<file path="src/rtl/alu_pkg.sv">
// Shared definitions for the ALU result-mux controller.
// Holds the ALU function codes, the sequencer state encoding and the
// default datapath width. Imported by the sequencer and its multiply core.
package alu_pkg;

  localparam int ALU_WIDTH = 24;

  localparam logic [2:0] OP_AND = 3'b000;
  localparam logic [2:0] OP_OR  = 3'b001;
  localparam logic [2:0] OP_ADD = 3'b010;
  localparam logic [2:0] OP_SLT = 3'b011;
  localparam logic [2:0] OP_MUL = 3'b100;
  localparam logic [2:0] OP_XOR = 3'b101;
  localparam logic [2:0] OP_SLL = 3'b110;
  localparam logic [2:0] OP_ILL = 3'b111;

  typedef enum logic [1:0] {
    ST_IDLE = 2'd0,
    ST_RUN  = 2'd1,
    ST_DONE = 2'd2
  } state_t;

endpackage

</file>
<file path="src/rtl/shift_add_mul_core.sv">
// Iterative unsigned shift-add multiplier datapath.
// Ports:
//   clk, reset      : clock, synchronous active-high reset
//   load            : capture a (multiplicand) and b (multiplier), clear acc
//   step            : consume one multiplier bit
//   a, b            : operands, sampled on load
//   last            : the step taken this cycle is the final one
//   product         : full 2*WIDTH-bit accumulator
module shift_add_mul_core
  import alu_pkg::*;
#(
  parameter int WIDTH      = ALU_WIDTH,
  parameter int EARLY_EXIT = 1
) (
  input  logic                 clk,
  input  logic                 reset,
  input  logic                 load,
  input  logic                 step,
  input  logic [WIDTH-1:0]     a,
  input  logic [WIDTH-1:0]     b,
  output logic                 last,
  output logic [2*WIDTH-1:0]   product
);

  localparam int CW = (WIDTH > 1) ? $clog2(WIDTH) : 1;

  logic [2*WIDTH-1:0] acc_reg,    acc_next;
  logic [2*WIDTH-1:0] mcand_reg,  mcand_next;
  logic [WIDTH-1:0]   mplier_reg, mplier_next;
  logic [CW-1:0]      count_reg,  count_next;
  logic [WIDTH-1:0]   mplier_shifted;

  assign mplier_shifted = mplier_reg >> 1;

  // Early exit looks at the multiplier after this step's shift, so the
  // last useful bit is still accumulated on the exiting cycle.
  assign last = (count_reg == CW'(WIDTH - 1)) ||
                ((EARLY_EXIT != 0) && (mplier_shifted == '0));

  assign product = acc_reg;

  always_comb begin
    acc_next    = acc_reg;
    mcand_next  = mcand_reg;
    mplier_next = mplier_reg;
    count_next  = count_reg;
    if (load) begin
      acc_next    = '0;
      mcand_next  = {{WIDTH{1'b0}}, a};
      mplier_next = b;
      count_next  = '0;
    end else if (step) begin
      if (mplier_reg[0]) begin
        acc_next = acc_reg + mcand_reg;
      end
      mcand_next  = mcand_reg << 1;
      mplier_next = mplier_shifted;
      count_next  = count_reg + CW'(1);
    end
  end

  always_ff @(posedge clk) begin
    if (reset) begin
      acc_reg    <= '0;
      mcand_reg  <= '0;
      mplier_reg <= '0;
      count_reg  <= '0;
    end else begin
      acc_reg    <= acc_next;
      mcand_reg  <= mcand_next;
      mplier_reg <= mplier_next;
      count_reg  <= count_next;
    end
  end

endmodule

</file>
<file path="src/rtl/alu_mul_sequencer.sv">
// Controller in front of the ALU result mux.
// Single-cycle ops pass straight to mux_sel; MUL runs on the shift-add core
// with stall held until the product is ready; code 111 is flagged and never
// reaches the mux.
// Ports:
//   clk, reset      : clock, synchronous active-high reset
//   op_valid        : instruction uses the ALU
//   alu_op          : ALU function code
//   a, b            : multiplicand / multiplier
//   mux_sel         : result-mux select
//   mul_result      : low WIDTH bits of the product
//   mul_ovf         : product high half nonzero
//   stall           : freeze PC / register-file writes
//   result_valid    : mux output is correct this cycle
//   illegal_op      : one-cycle flag for alu_op=111 with op_valid
module alu_mul_sequencer
  import alu_pkg::*;
#(
  parameter int WIDTH      = ALU_WIDTH,
  parameter int EARLY_EXIT = 1
) (
  input  logic             clk,
  input  logic             reset,
  input  logic             op_valid,
  input  logic [2:0]       alu_op,
  input  logic [WIDTH-1:0] a,
  input  logic [WIDTH-1:0] b,
  output logic [2:0]       mux_sel,
  output logic [WIDTH-1:0] mul_result,
  output logic             mul_ovf,
  output logic             stall,
  output logic             result_valid,
  output logic             illegal_op
);

  state_t state_reg, state_next;

  logic               core_load;
  logic               core_step;
  logic               core_last;
  logic [2*WIDTH-1:0] core_product;

  shift_add_mul_core #(
    .WIDTH      (WIDTH),
    .EARLY_EXIT (EARLY_EXIT)
  ) u_core (
    .clk     (clk),
    .reset   (reset),
    .load    (core_load),
    .step    (core_step),
    .a       (a),
    .b       (b),
    .last    (core_last),
    .product (core_product)
  );

  // The accumulator is left untouched after DONE, so these hold until the
  // next MUL is accepted.
  assign mul_result = core_product[WIDTH-1:0];
  assign mul_ovf    = |core_product[2*WIDTH-1:WIDTH];

  always_comb begin
    state_next   = state_reg;
    mux_sel      = OP_AND;
    stall        = 1'b0;
    result_valid = 1'b0;
    illegal_op   = 1'b0;
    core_load    = 1'b0;
    core_step    = 1'b0;

    unique case (state_reg)
      ST_IDLE: begin
        if (op_valid) begin
          if (alu_op == OP_MUL) begin
            stall     = 1'b1;
            mux_sel   = OP_MUL;
            core_load = 1'b1;
            // A zero multiplier already has its product (0) after the load.
            state_next = ((EARLY_EXIT != 0) && (b == '0)) ? ST_DONE : ST_RUN;
          end else if (alu_op == OP_ILL) begin
            illegal_op = 1'b1;
          end else begin
            mux_sel      = alu_op;
            result_valid = 1'b1;
          end
        end
      end
      ST_RUN: begin
        stall     = 1'b1;
        mux_sel   = OP_MUL;
        core_step = 1'b1;
        if (core_last) begin
          state_next = ST_DONE;
        end
      end
      ST_DONE: begin
        mux_sel      = OP_MUL;
        result_valid = 1'b1;
        state_next   = ST_IDLE;
      end
      default: begin
        state_next = ST_IDLE;
      end
    endcase

    // Reset is synchronous, but the pipeline must not see stall or a valid
    // result while it is asserted.
    if (reset) begin
      mux_sel      = OP_AND;
      stall        = 1'b0;
      result_valid = 1'b0;
      illegal_op   = 1'b0;
      core_load    = 1'b0;
      core_step    = 1'b0;
    end
  end

  always_ff @(posedge clk) begin
    if (reset) begin
      state_reg <= ST_IDLE;
    end else begin
      state_reg <= state_next;
    end
  end

endmodule

</file>
<file path="config.mk">
export PLATFORM = ihp-sg13g2
export DESIGN_NAME = alu_mul_sequencer
export DESIGN_NICKNAME = d
export VERILOG_FILES = /design/src/rtl/alu_pkg.sv /design/src/rtl/shift_add_mul_core.sv /design/src/rtl/alu_mul_sequencer.sv
export SDC_FILE = /design/constraint.sdc
export NUM_CORES = 1
export LEC_CHECK = 0
export ABC_AREA = 1
export BUFFER_PORTS_ARGS = -buffer_cell sg13g2_buf_2
export CAP_MARGIN = 20
export CORE_ASPECT_RATIO = 0.9
export CORE_MARGIN = 20
export CORE_UTILIZATION = 25
export DETAILED_ROUTE_END_ITERATION = 8
export GPL_TIMING_DRIVEN = 0
export SLEW_MARGIN = 20
export SYNTH_ARGS = -nofsm -noshare
export SYNTH_HDL_FRONTEND = slang
export SYNTH_SLANG_ARGS = --single-unit
</file>
<file path="constraint.sdc">
create_clock -name clk -period 3.25 [get_ports clk]
set_input_delay 0.65 -clock clk [delete_from_list [all_inputs] [get_ports clk]]
set_output_delay 0.65 -clock clk [all_outputs]
set_load 0.02 [all_outputs]
</file>
# Word-level counts from Yosys, hierarchy flattened
# Cells that the tools add are included.
# word_totals
output_inout_bits	31
ff_bits	127
input_bits	54
word_cells	58
# classes
n_reduce_logical	10
n_eq_ne	8
muxes	32
addsub	2
# op_table
operator	count
24-bit two-way mux	4
48-bit adder	1
24-bit logical NOT	2
24-bit OR reduction	1
1-bit two-way mux	16
3-bit two-way mux	4
2-bit two-way mux	4
3-bit equality test, second input constant	2
2-bit != test, second input constant	3
3-bit case mux with 2 select lines	1
5-bit by 1-bit adder with 5-bit output, second input constant	1
5-bit equality test, second input constant	1
1-bit case mux with 2 select lines	2
2-bit case mux with 2 select lines	1
2-bit OR reduction	2
3-bit AND reduction	1
2-bit by 1-bit equality test with 1-bit output, second input constant	1
2-bit equality test, second input constant	1
2-bit logical NOT	1
2-bit AND reduction	1
2-bit nonzero test	1
1-bit logical OR	1

# Longest topological paths before layout
# Gate-level depths: netlist (run 1).
# depth
ltp_word	6
ltp_mapped	39
depth_no_buf	39

# Modules after synthesis
# A second synthesis (run 1) with hierarchy kept.
# hier_totals
cells_unflattened	1067
area_unflattened_um2	14566.8
# by_module_without_submodules
mod	seq_area_each_um2	area_each_um2	instances	cells_per_inst
shift_add_mul_core	6123.6	13931.7	1	1001
alu_mul_sequencer	98.0	635.0	1	66

# Least setup slack after synthesis (run 1)
# No wires, ideal clock.
# synth_timing
kind	register to register
from	reg u_core.acc_reg[1] (netlist: u_core.product[1])
to	reg u_core.acc_reg[47] (netlist: u_core.product[47])
setup_ns	0.124
path_stages_with_launch	30
t_arrival_ns	2.181
slack_ns	0.945
path_buffers	0
synth_period_minus_slack_ns	2.305
required_ns	3.126
cell_sequence	dfrbpq_1 -> xor2_1 -> nand2b_2 -> nand2_2 -> nand3_1 -> nand2_2 -> nand3_1 -> nand2_2 -> nand3_1 -> nand2_2 -> nand3_1 -> nand2_2 -> nand3_1 -> nand2_2 -> nand3_1 -> nand2_2 -> nand3_1 -> nand2_2 -> nand2_2 -> nand2_2 -> nand2_2 -> nand2_2 -> nand2_2 -> nand2_2 -> nand3_1 -> nand2_2 -> nand3_1 -> o21ai_1 -> or2_2 -> a21oi_2
# synth_via
elab_chain_cells	1
# synth_lines
element	line_no	text
start: declaration	shift_add_mul_core.sv:27	logic [2*WIDTH-1:0] acc_reg, acc_next;
start signal: assignment	shift_add_mul_core.sv:69	acc_reg <= acc_next;
48-bit adder	shift_add_mul_core.sv:54	acc_next = acc_reg + mcand_reg;
# Every way passes these cells.
# A chain may end at the register's enable or synchronous reset.

# Worst setup path in the final report (run 1)
# layout_timing
from	in reset
to	out stall
# layout_via
elab_chain_cells	1
# layout_lines
element	line_no	text
start: declaration	alu_mul_sequencer.sv:23	input logic reset,
1-bit two-way mux	alu_mul_sequencer.sv:108	if (reset) begin
end: declaration	alu_mul_sequencer.sv:31	output logic stall,
# Every way passes these cells.

==> impl_metrics.toml, run 1 <==
[cells_and_area]
syn_to_final_growth_pct = 24.1
final_common_cell = "nand2_1"
layout-drive-gt1-share_pct = 11.8
antenna_cells = 0
nFillCells = 3831
layout_common_cells = "192 x nand2_1, 165 x nor2_1, 148 x a21oi_1, 127 x dfrbpq_1, 127 x tiehi"
nets = 1470

[yosys]
synth_cell_types = 27
yosys_warnings = 1
syn_area_um2 = 14500
syn_area_per_cell_um2 = 13.1
ys_seq_area_share_pct = 42.8
synthCells = 1112
ys_ff_latch = 127

[floorplanning]
rows = 59
ios = 85
die_y_um = 269
dieArea_um2 = 79000
die_w_um = 294
core_area_um2 = 56600
tapCellCount = 0
start_util_pct = 25.7

[placed_design]
hpwl_um = 27300
place_congestion = 0.453
io_buffers = 83

[setup_path]
critPathLaunchType = "input pin"
max_stage_delay_ns = 0.24
crit_fanout = 8
crit_top_cell = "buf_1"
worstPathArrival_ns = 2.19
crit_required_ns = 2.60
setup.worst_path.end_class = "output port"
path_cells = "buf_1 -> buf_1 -> nor2_1 -> buf_1 -> buf_1 -> nor2_1 -> buf_1 -> buf_1 -> inv_1 -> buf_2"
crit_path_top_delay_cell = "buf_1"
crit_type = "in -> out"

[clocking]
htreeDepth = 5
postCtsSetupBuffers = 0
cts.sinks = 127
cts_buffers = 49
cts_tree = "done"
clock_path_buffers = 3
path_clk_slew_ns = 0.02
hold_buffers = 0
insertion_delay_ns = 0.37
cts_resized = 0
root_buffer = "buf_8"

[detailed_routing]
wl_metal4_um = 920
drt-vias-per-instance = 5.53
vias = 7823
drc_errors = 0
wl_metal2_um = 17400
ant_nets = 0
firstDrtPassIters = 5
dr_wl_metal3_um = 15200
drt_iter0_drc = 403
routed_wl_um = 33600
wire_per_inst_um = 23.7

[global_routing]
overflow = 0
grt_pass1_vias = 7977
grt_util_all_layers_pct = 5.65
grt_start_max_net_pins = 17
grt_pass1_wl_um = 52600
antenna_found_initial = 0

[timing]
drv_fanout = 1
final-hold-violation-count = 0
slew_headroom_pct = 88.7
finalClockSkew_ns = 0.00743
period_share_pct = 87.4
final.setup.tns_ns = 0
finalCriticalPeriod_ns = 2.84
setup_violations = 0
worst_slew_pin_slew_ns = 0.283
rsz0062_at_grt = "no"
clock.fmax_ghz = 0.352
slew_viol_final = 0

[power]
peakVddDrop_mv = 13.6
power_mw = 4.35
power.density_nw_per_um2 = 241
p_leak_nw = 2480

[job]
cap_violations = 0

[outcome]
violations = "max-fanout violations"
status = "finished with violations"

[min_path]
min_path_type = "reg -> reg"
-- stage by stage --
| stage | hold slack [ns] | worst slack (ns) | util, % | cell area (µm²) | instances |
|---|---|---|---|---|---|
| global placement | 0.285 | 0.551 | 28.6 | 16200 | 1321 |
| floorplan | 0.266 | 0.945 | - | 15400 | 1238 |
| CTS | 0.311 | 0.380 | 31.8 | 18000 | 1415 |
| global route | 0.327 | 0.163 | 31.8 | 18000 | 1415 |
| detailed placement | 0.304 | 0.387 | 29.2 | 16500 | 1365 |
| finish | 0.311 | 0.410 | 31.8 | 18000 | 1415 |
-- cell usage after synthesis, drive strengths merged --
cell type	n	area (µm²)
a21o	2	25.4
a21oi	149	1360
a221oi	25	363
a22oi	27	293
and2	11	99.8
and3	3	38.1
buf	68	494
dfrbpq	127	6220
inv	111	604
nand2	221	1710
nand2b	25	232
nand3	18	163
nand3b	1	12.7
nand4	6	65.3
nor2	165	1200
nor2b	21	194
nor3	12	109
nor4	18	196
o21ai	57	517
or2	3	32.7
tiehi	1	7.26
xnor2	29	421
xor2	12	174
-- cell type report --
cell class | instances | area [µm²] | share of cell area [%]
inverter | 111 | 604 | 3.35
tie | 127 | 922 | 5.11
buffer | 68 | 494 | 2.74
timing repair buffer | 127 | 1070 | 5.95
multi-input combinational | 805 | 7200 | 40.0
clock buffer | 49 | 1500 | 8.35
sequential | 127 | 6220 | 34.5
clock inverter | 1 | 5.44 | 0.0302
-- layer usage --
metal | vias to the layer above | global-route usage, % | part of all wire [%]
Metal1 | 4208 | - | -
Metal2 | 3486 | 13.3 | 52
Metal3 | 125 | 9.45 | 45
Metal4 | 4 | 0.172 | 2.7
Metal5 | - | 0 | 0.095
-- worst max-delay path: cells and delay by family --
family / cells / cell delay, ns
buffers and inverters: 8 / 1.35
and+or+nand+nor: 2 / 0.19
-- path summary, 6_finish.rpt --
check	start	end	slack, ns	depth (start not counted)
min	state_reg[1]	state_reg[1]	0.31	1
min reg2reg	state_reg[1]	state_reg[1]	0.31	1
max reg2reg	u_core.mcand_reg[0]	u_core.product[46]	0.45	37
max	reset	stall	0.41	10
-- logic make-up (layout without fill, tap and decap cells) --
group	count (synthesis)	after routing	share of synthesized area [%]
AOI/OAI and AO/OA	260	260	17.6
other	1	127	0.0500
xor gates and xnor gates	41	41	4.10
DFF	127	127	42.8
and+or+nand+nor	504	504	27.9
buffers and inverters	179	356	7.56
-- where the power goes --
part	switching (mW)	internal [mW]
Combinational	0.0963	0.0433
Sequential	0.00532	2.13
Clock	0.611	1.46
Total	0.713	3.63
Power figures use the tool's default switching activity.
==> inputs of run 2 (changes only) <==
CTS_BUF_LIST = sg13g2_buf_2   (was default)
SKIP_CTS_REPAIR_TIMING = 1   (was default)
==> run 2 against run 1 <==
Sequential power about the same. Cell area decreased by 5.9%. The flow still finishes with violations (max-fanout violations). Worst setup slack got worse by 0.015 ns. Highest routed layer is now Metal4. Die area is the same. Clock power down 66%. Maximum frequency fell by 0.53%. Critical path type unchanged.
==> impl_metrics.toml, run 2 (synthesis results as in run 1) <==
[cells_and_area]
nets = 1470
finalNonFillerCells = 1415
antenna_cells = 0
design_area_um2 = 17000
layout_common_cells = "192 x nand2_1, 165 x nor2_1, 148 x a21oi_1, 132 x buf_2"
final_common_cell = "nand2_1"
nFillCells = 3931
layout-drive-gt1-share_pct = 11.8
syn_to_final_growth_pct = 16.8

[detailed_routing]
wire_per_inst_um = 23.4
drt_iter0_drc = 355
drc_errors = 0
firstDrtPassIters = 4
routed_wl_um = 33100
drt-vias-per-instance = 5.53
vias = 7823
ant_nets = 0

[global_routing]
antenna_found_initial = 0
grt_start_max_net_pins = 17
grt_pass1_vias = 7989
overflow = 0
grt_pass1_wl_um = 52200
grt_util_all_layers_pct = 5.58

[setup_path]
reg2reg_setup_slack_ns = 0.48
crit_path_top_delay_cell = "buf_1"
reg2reg_depth = 37
crit_required_ns = 2.60
crit_type = "in -> out"
path_cells = "buf_1 -> buf_1 -> nor2_1 -> buf_1 -> buf_1 -> nor2_1 -> buf_1 -> buf_1 -> inv_1 -> buf_2"
critPathLaunchType = "input pin"
crit_fanout = 8
worstPathArrival_ns = 2.20
crit_family = "buffers and inverters"
max_stage_delay_ns = 0.25
critPathBufInv = 8
r2r_start = "u_core.mcand_reg[0]"
crit_top_cell = "buf_1"
setup.worst_path.end_class = "output port"
r2r-end = "u_core.product[46]"

[placed_design]
place_congestion = 0.453
dp_cells = 1365
postPlaceCellArea_um2 = 16500
io_buffers = 83
hpwl_um = 27300

[clocking]
cts.sinks = 127
htreeDepth = 5
cts_buffers = 49
root_buffer = "buf_2"
cts_tree = "done"
path_clk_slew_ns = 0.05
clock_path_buffers = 3
insertion_delay_ns = 0.45

[timing]
clock.fmax_ghz = 0.350
final-hold-violation-count = 0
final.setup.tns_ns = 0
finalCriticalPeriod_ns = 2.85
finalClockSkew_ns = 0.0242
setup_violations = 0
timing.hold.ws_ns = 0.320
slew_viol_final = 0
drv_fanout = 1
period_share_pct = 87.8
rsz0062_at_grt = "no"
worst_slew_pin_slew_ns = 0.285
slew_headroom_pct = 88.6

[min_path]
min_path_cells = 1
whs_endpoint = "state_reg[1]"
hold_start = "state_reg[1]"
min_path_type = "reg -> reg"

[floorplanning]
dieArea_um2 = 79000
ios = 85
die_y_um = 269
core_area_um2 = 56600
rows = 59
start_util_pct = 25.7
tapCellCount = 0
die_w_um = 294

[outcome]
status = "finished with violations"
violations = "max-fanout violations"

[power]
p_leak_nw = 2510
peakVddDrop_mv = 3.78
power.density_nw_per_um2 = 175

[job]
cap_violations = 0
run 2: changes by cell type in the layout (fill, tap and decap cells not counted):
cell | previous run | this run
buf_16 | 16 | 0
buf_8 | 33 | 0
buf_2 | 83 | 132
run 2: worst max-delay path by stage:
stage | from | to | slack (ns) | depth (start not counted)
2_1_floorplan | u_core.product[1] | u_core.product[47] | 0.95 | 29
3_3_place_gp | u_core.product[1] | u_core.product[41] | 0.55 | 31
3_5_place_dp | reset | stall | 0.39 | 10
4_1_cts | reset | stall | 0.38 | 10
5_1_grt | u_core.mcand_reg[0] | u_core.product[46] | 0.16 | 37
6_report | reset | stall | 0.40 | 10
run 2: power breakdown:
group / internal (mW) / total, mW / switching, mW
clock: 0.297 / 0.708 / 0.409
combinational: 0.0433 / 0.139 / 0.0959
sequential: 2.12 / 2.12 / 0.00527
run 2: through the flow:
step           setup WS, ns  utilization, %  total power, mW
6_report              0.395            30.0             2.97
5_1_grt               0.158            30.0             3.07
4_1_cts               0.380            30.0             2.98
3_5_place_dp          0.387            29.2             2.29
3_3_place_gp          0.551            28.6             2.28
2_1_floorplan         0.945               -             2.22
run 2: worst register-to-register path, delay by kind of cell (launching register included):
| kind | cells | stage delay [ns] |
|---|---|---|
| simple gates | 35 | 2.18 |
| flops | 1 | 0.24 |
| compound gates | 2 | 0.24 |
run 2: area by class of cell:
cell class / count / area (µm²) / share of cell area [%]
buffer: 68 / 494 / 2.91
clock buffer: 49 / 445 / 2.62
clock inverter: 1 / 5.44 / 0.0321
inverter: 111 / 604 / 3.56
multi-input combinational: 805 / 7200 / 42.4
sequential: 127 / 6220 / 36.7
tie: 127 / 922 / 5.43
timing repair buffer: 127 / 1070 / 6.32
run 2: layer usage:
metal	routed length [µm]	global-route usage, %	up-vias
Metal5	0	0	-
Metal4	934	0.188	0
Metal3	15200	9.50	144
Metal2	17000	13.0	3480
Metal1	-	-	4199
==> inputs of run 3 (changes only) <==
clock period = 2.59 ns   (was 3.25 ns; I/O delays follow)
==> run 3 against run 2 <==
The run ends with max-fanout violations, negative setup slack unresolved. First-iteration DRC count shrank 6.8%. Clock-buffer cell count is the same. Utilization grew 0.85 points. Largest cell class unchanged.
==> impl_metrics.toml, run 3 (synthesis results as in run 1) <==
[outcome]
status = "finished with violations"
violations = "max-fanout violations, negative setup slack"

[floorplanning]
die_y_um = 269
core_area_um2 = 56600
dieArea_um2 = 79000
die_w_um = 294
tapCellCount = 0
start_util_pct = 25.7
rows = 59
ios = 85

[detailed_routing]
routed_wl_um = 34000
vias = 8059
firstDrtPassIters = 5
ant_nets = 0
drt-vias-per-instance = 5.53
drt_iter0_drc = 331
wire_per_inst_um = 23.3
drc_errors = 0

[timing]
period_share_pct = 105
finalClockSkew_ns = 0.0271
final-hold-violation-count = 0
clock.fmax_ghz = 0.368
drv_fanout = 1
slew_viol_final = 0
setup_violations = 9
timing.hold.ws_ns = 0.281
final.setup.tns_ns = -0.573
slew_headroom_pct = 88.4
finalWorstSetupSlack_ns = -0.125
finalCriticalPeriod_ns = 2.72
worst_slew_pin_slew_ns = 0.290
rsz0062_at_grt = "yes"

[clocking]
cts_buffers = 49
cts_tree = "done"
path_clk_slew_ns = 0.06
cts.sinks = 127
root_buffer = "buf_2"
insertion_delay_ns = 0.45
clock_path_buffers = 3
htreeDepth = 5

[cells_and_area]
layout-drive-gt1-share_pct = 15.1
nets = 1512
final_common_cell = "nor2_1"
antenna_cells = 0
layout_common_cells = "163 x nor2_1, 155 x nand2_1, 148 x buf_1, 147 x a21oi_1, 137 x buf_2"
syn_to_final_growth_pct = 20.1

[global_routing]
overflow = 0
grt_start_max_net_pins = 17
grt_util_all_layers_pct = 5.58
grt_pass1_vias = 7989
antenna_found_initial = 0
grt_pass1_wl_um = 52200

[setup_path]
crit_path_top_delay_cell = "dfrbpq_2"
r2r-end = "u_core.product[19]"
reg2reg_depth = 31
crit_fanout = 5
crit_type = "reg -> reg"
crit_required_ns = 2.90
reg2reg_setup_slack_ns = -0.13
critPathBufInv = 10
max_stage_delay_ns = 0.22
r2r_start = "u_core.mcand_reg[1]"
critPathLaunchType = "register"
cp.depth = 31
worstPathArrival_ns = 3.03
setup.worst_path.end_class = "register"
crit_family = "simple AND/OR/NAND/NOR gates"

[min_path]
min_path_type = "in -> reg"
min_path_cells = 3
whs_endpoint = "u_core.mcand_reg[0]"
hold_start = "a[0]"

[power]
power.density_nw_per_um2 = 214
peakVddDrop_mv = 5.12
p_leak_nw = 2480

[job]
cap_violations = 0

[placed_design]
hpwl_um = 27300
io_buffers = 83
place_congestion = 0.453
==> run 3: cell types whose count changed in the layout (fill, tap and decap cells not counted), moves of 2 or more <==
cell / before / now
nor2_2: 0 / 2
nand2_2: 29 / 66
dfrbpq_1: 127 / 121
dfrbpq_2: 0 / 6
nor2_1: 165 / 163
buf_1: 112 / 148
nand2_1: 192 / 155
buf_2: 132 / 137
==> run 3: final cells by class <==
| type | count | area, µm² |
|---|---|---|
| fill | 3908 | 39200 |
| multi-input combinational | 805 | 7350 |
| sequential | 127 | 6230 |
| timing repair buffer | 169 | 1390 |
| tie | 127 | 922 |
| inverter | 111 | 606 |
| buffer | 68 | 494 |
| clock buffer | 49 | 445 |
| clock inverter | 1 | 5.44 |
==> run 3: worst reg2reg max path: cells and delay by family, from the launching register on <==
family,cells,stage delay (ns)
simple gates,18,1.41
compound gates,1,0.07
buf+inv,10,0.68
xor+xnor,2,0.22
flops,1,0.22
==> run 3: through the flow <==
step | utilization, % | setup slack (ns) | cells | cell area, µm² | total power [mW]
after floorplan | - | 0.285 | 1238 | 15400 | 2.79
after global placement | 28.6 | -0.109 | 1321 | 16200 | 2.86
after detailed placement | 29.2 | -0.193 | 1365 | 16500 | 2.88
after CTS | 30.0 | -0.206 | 1415 | 17000 | 3.73
after global routing | 30.8 | -0.325 | 1457 | 17400 | 3.85
final | 30.8 | -0.125 | 1457 | 17400 | 3.73
==> run 3: how the worst max path moves through the flow <==
stage | start | end | slack (ns)
final | u_core.mcand_reg[1] | u_core.product[19] | -0.13
after floorplan | u_core.product[1] | u_core.product[47] | 0.29
after detailed placement | u_core.mcand_reg[0] | u_core.product[46] | -0.19
after global placement | u_core.product[1] | u_core.product[41] | -0.11
after CTS | u_core.mcand_reg[0] | u_core.product[46] | -0.21
after global routing | u_core.product[1] | u_core.product[45] | -0.33
==> run 3: routing by layer <==
| layer | wire length (µm) | vias up | global-route usage (%) |
|---|---|---|---|
| Metal5 | 36 | - | 0 |
| Metal3 | 15400 | 183 | 9.50 |
| Metal2 | 17500 | 3592 | 13.0 |
| Metal1 | - | 4282 | - |
| Metal4 | 1110 | 2 | 0.188 |
==> run 3: power by group <==
group	internal (mW)	switching [mW]
clock	0.372	0.513
sequential	2.66	0.00666
combinational	0.0549	0.121
total	3.08	0.641
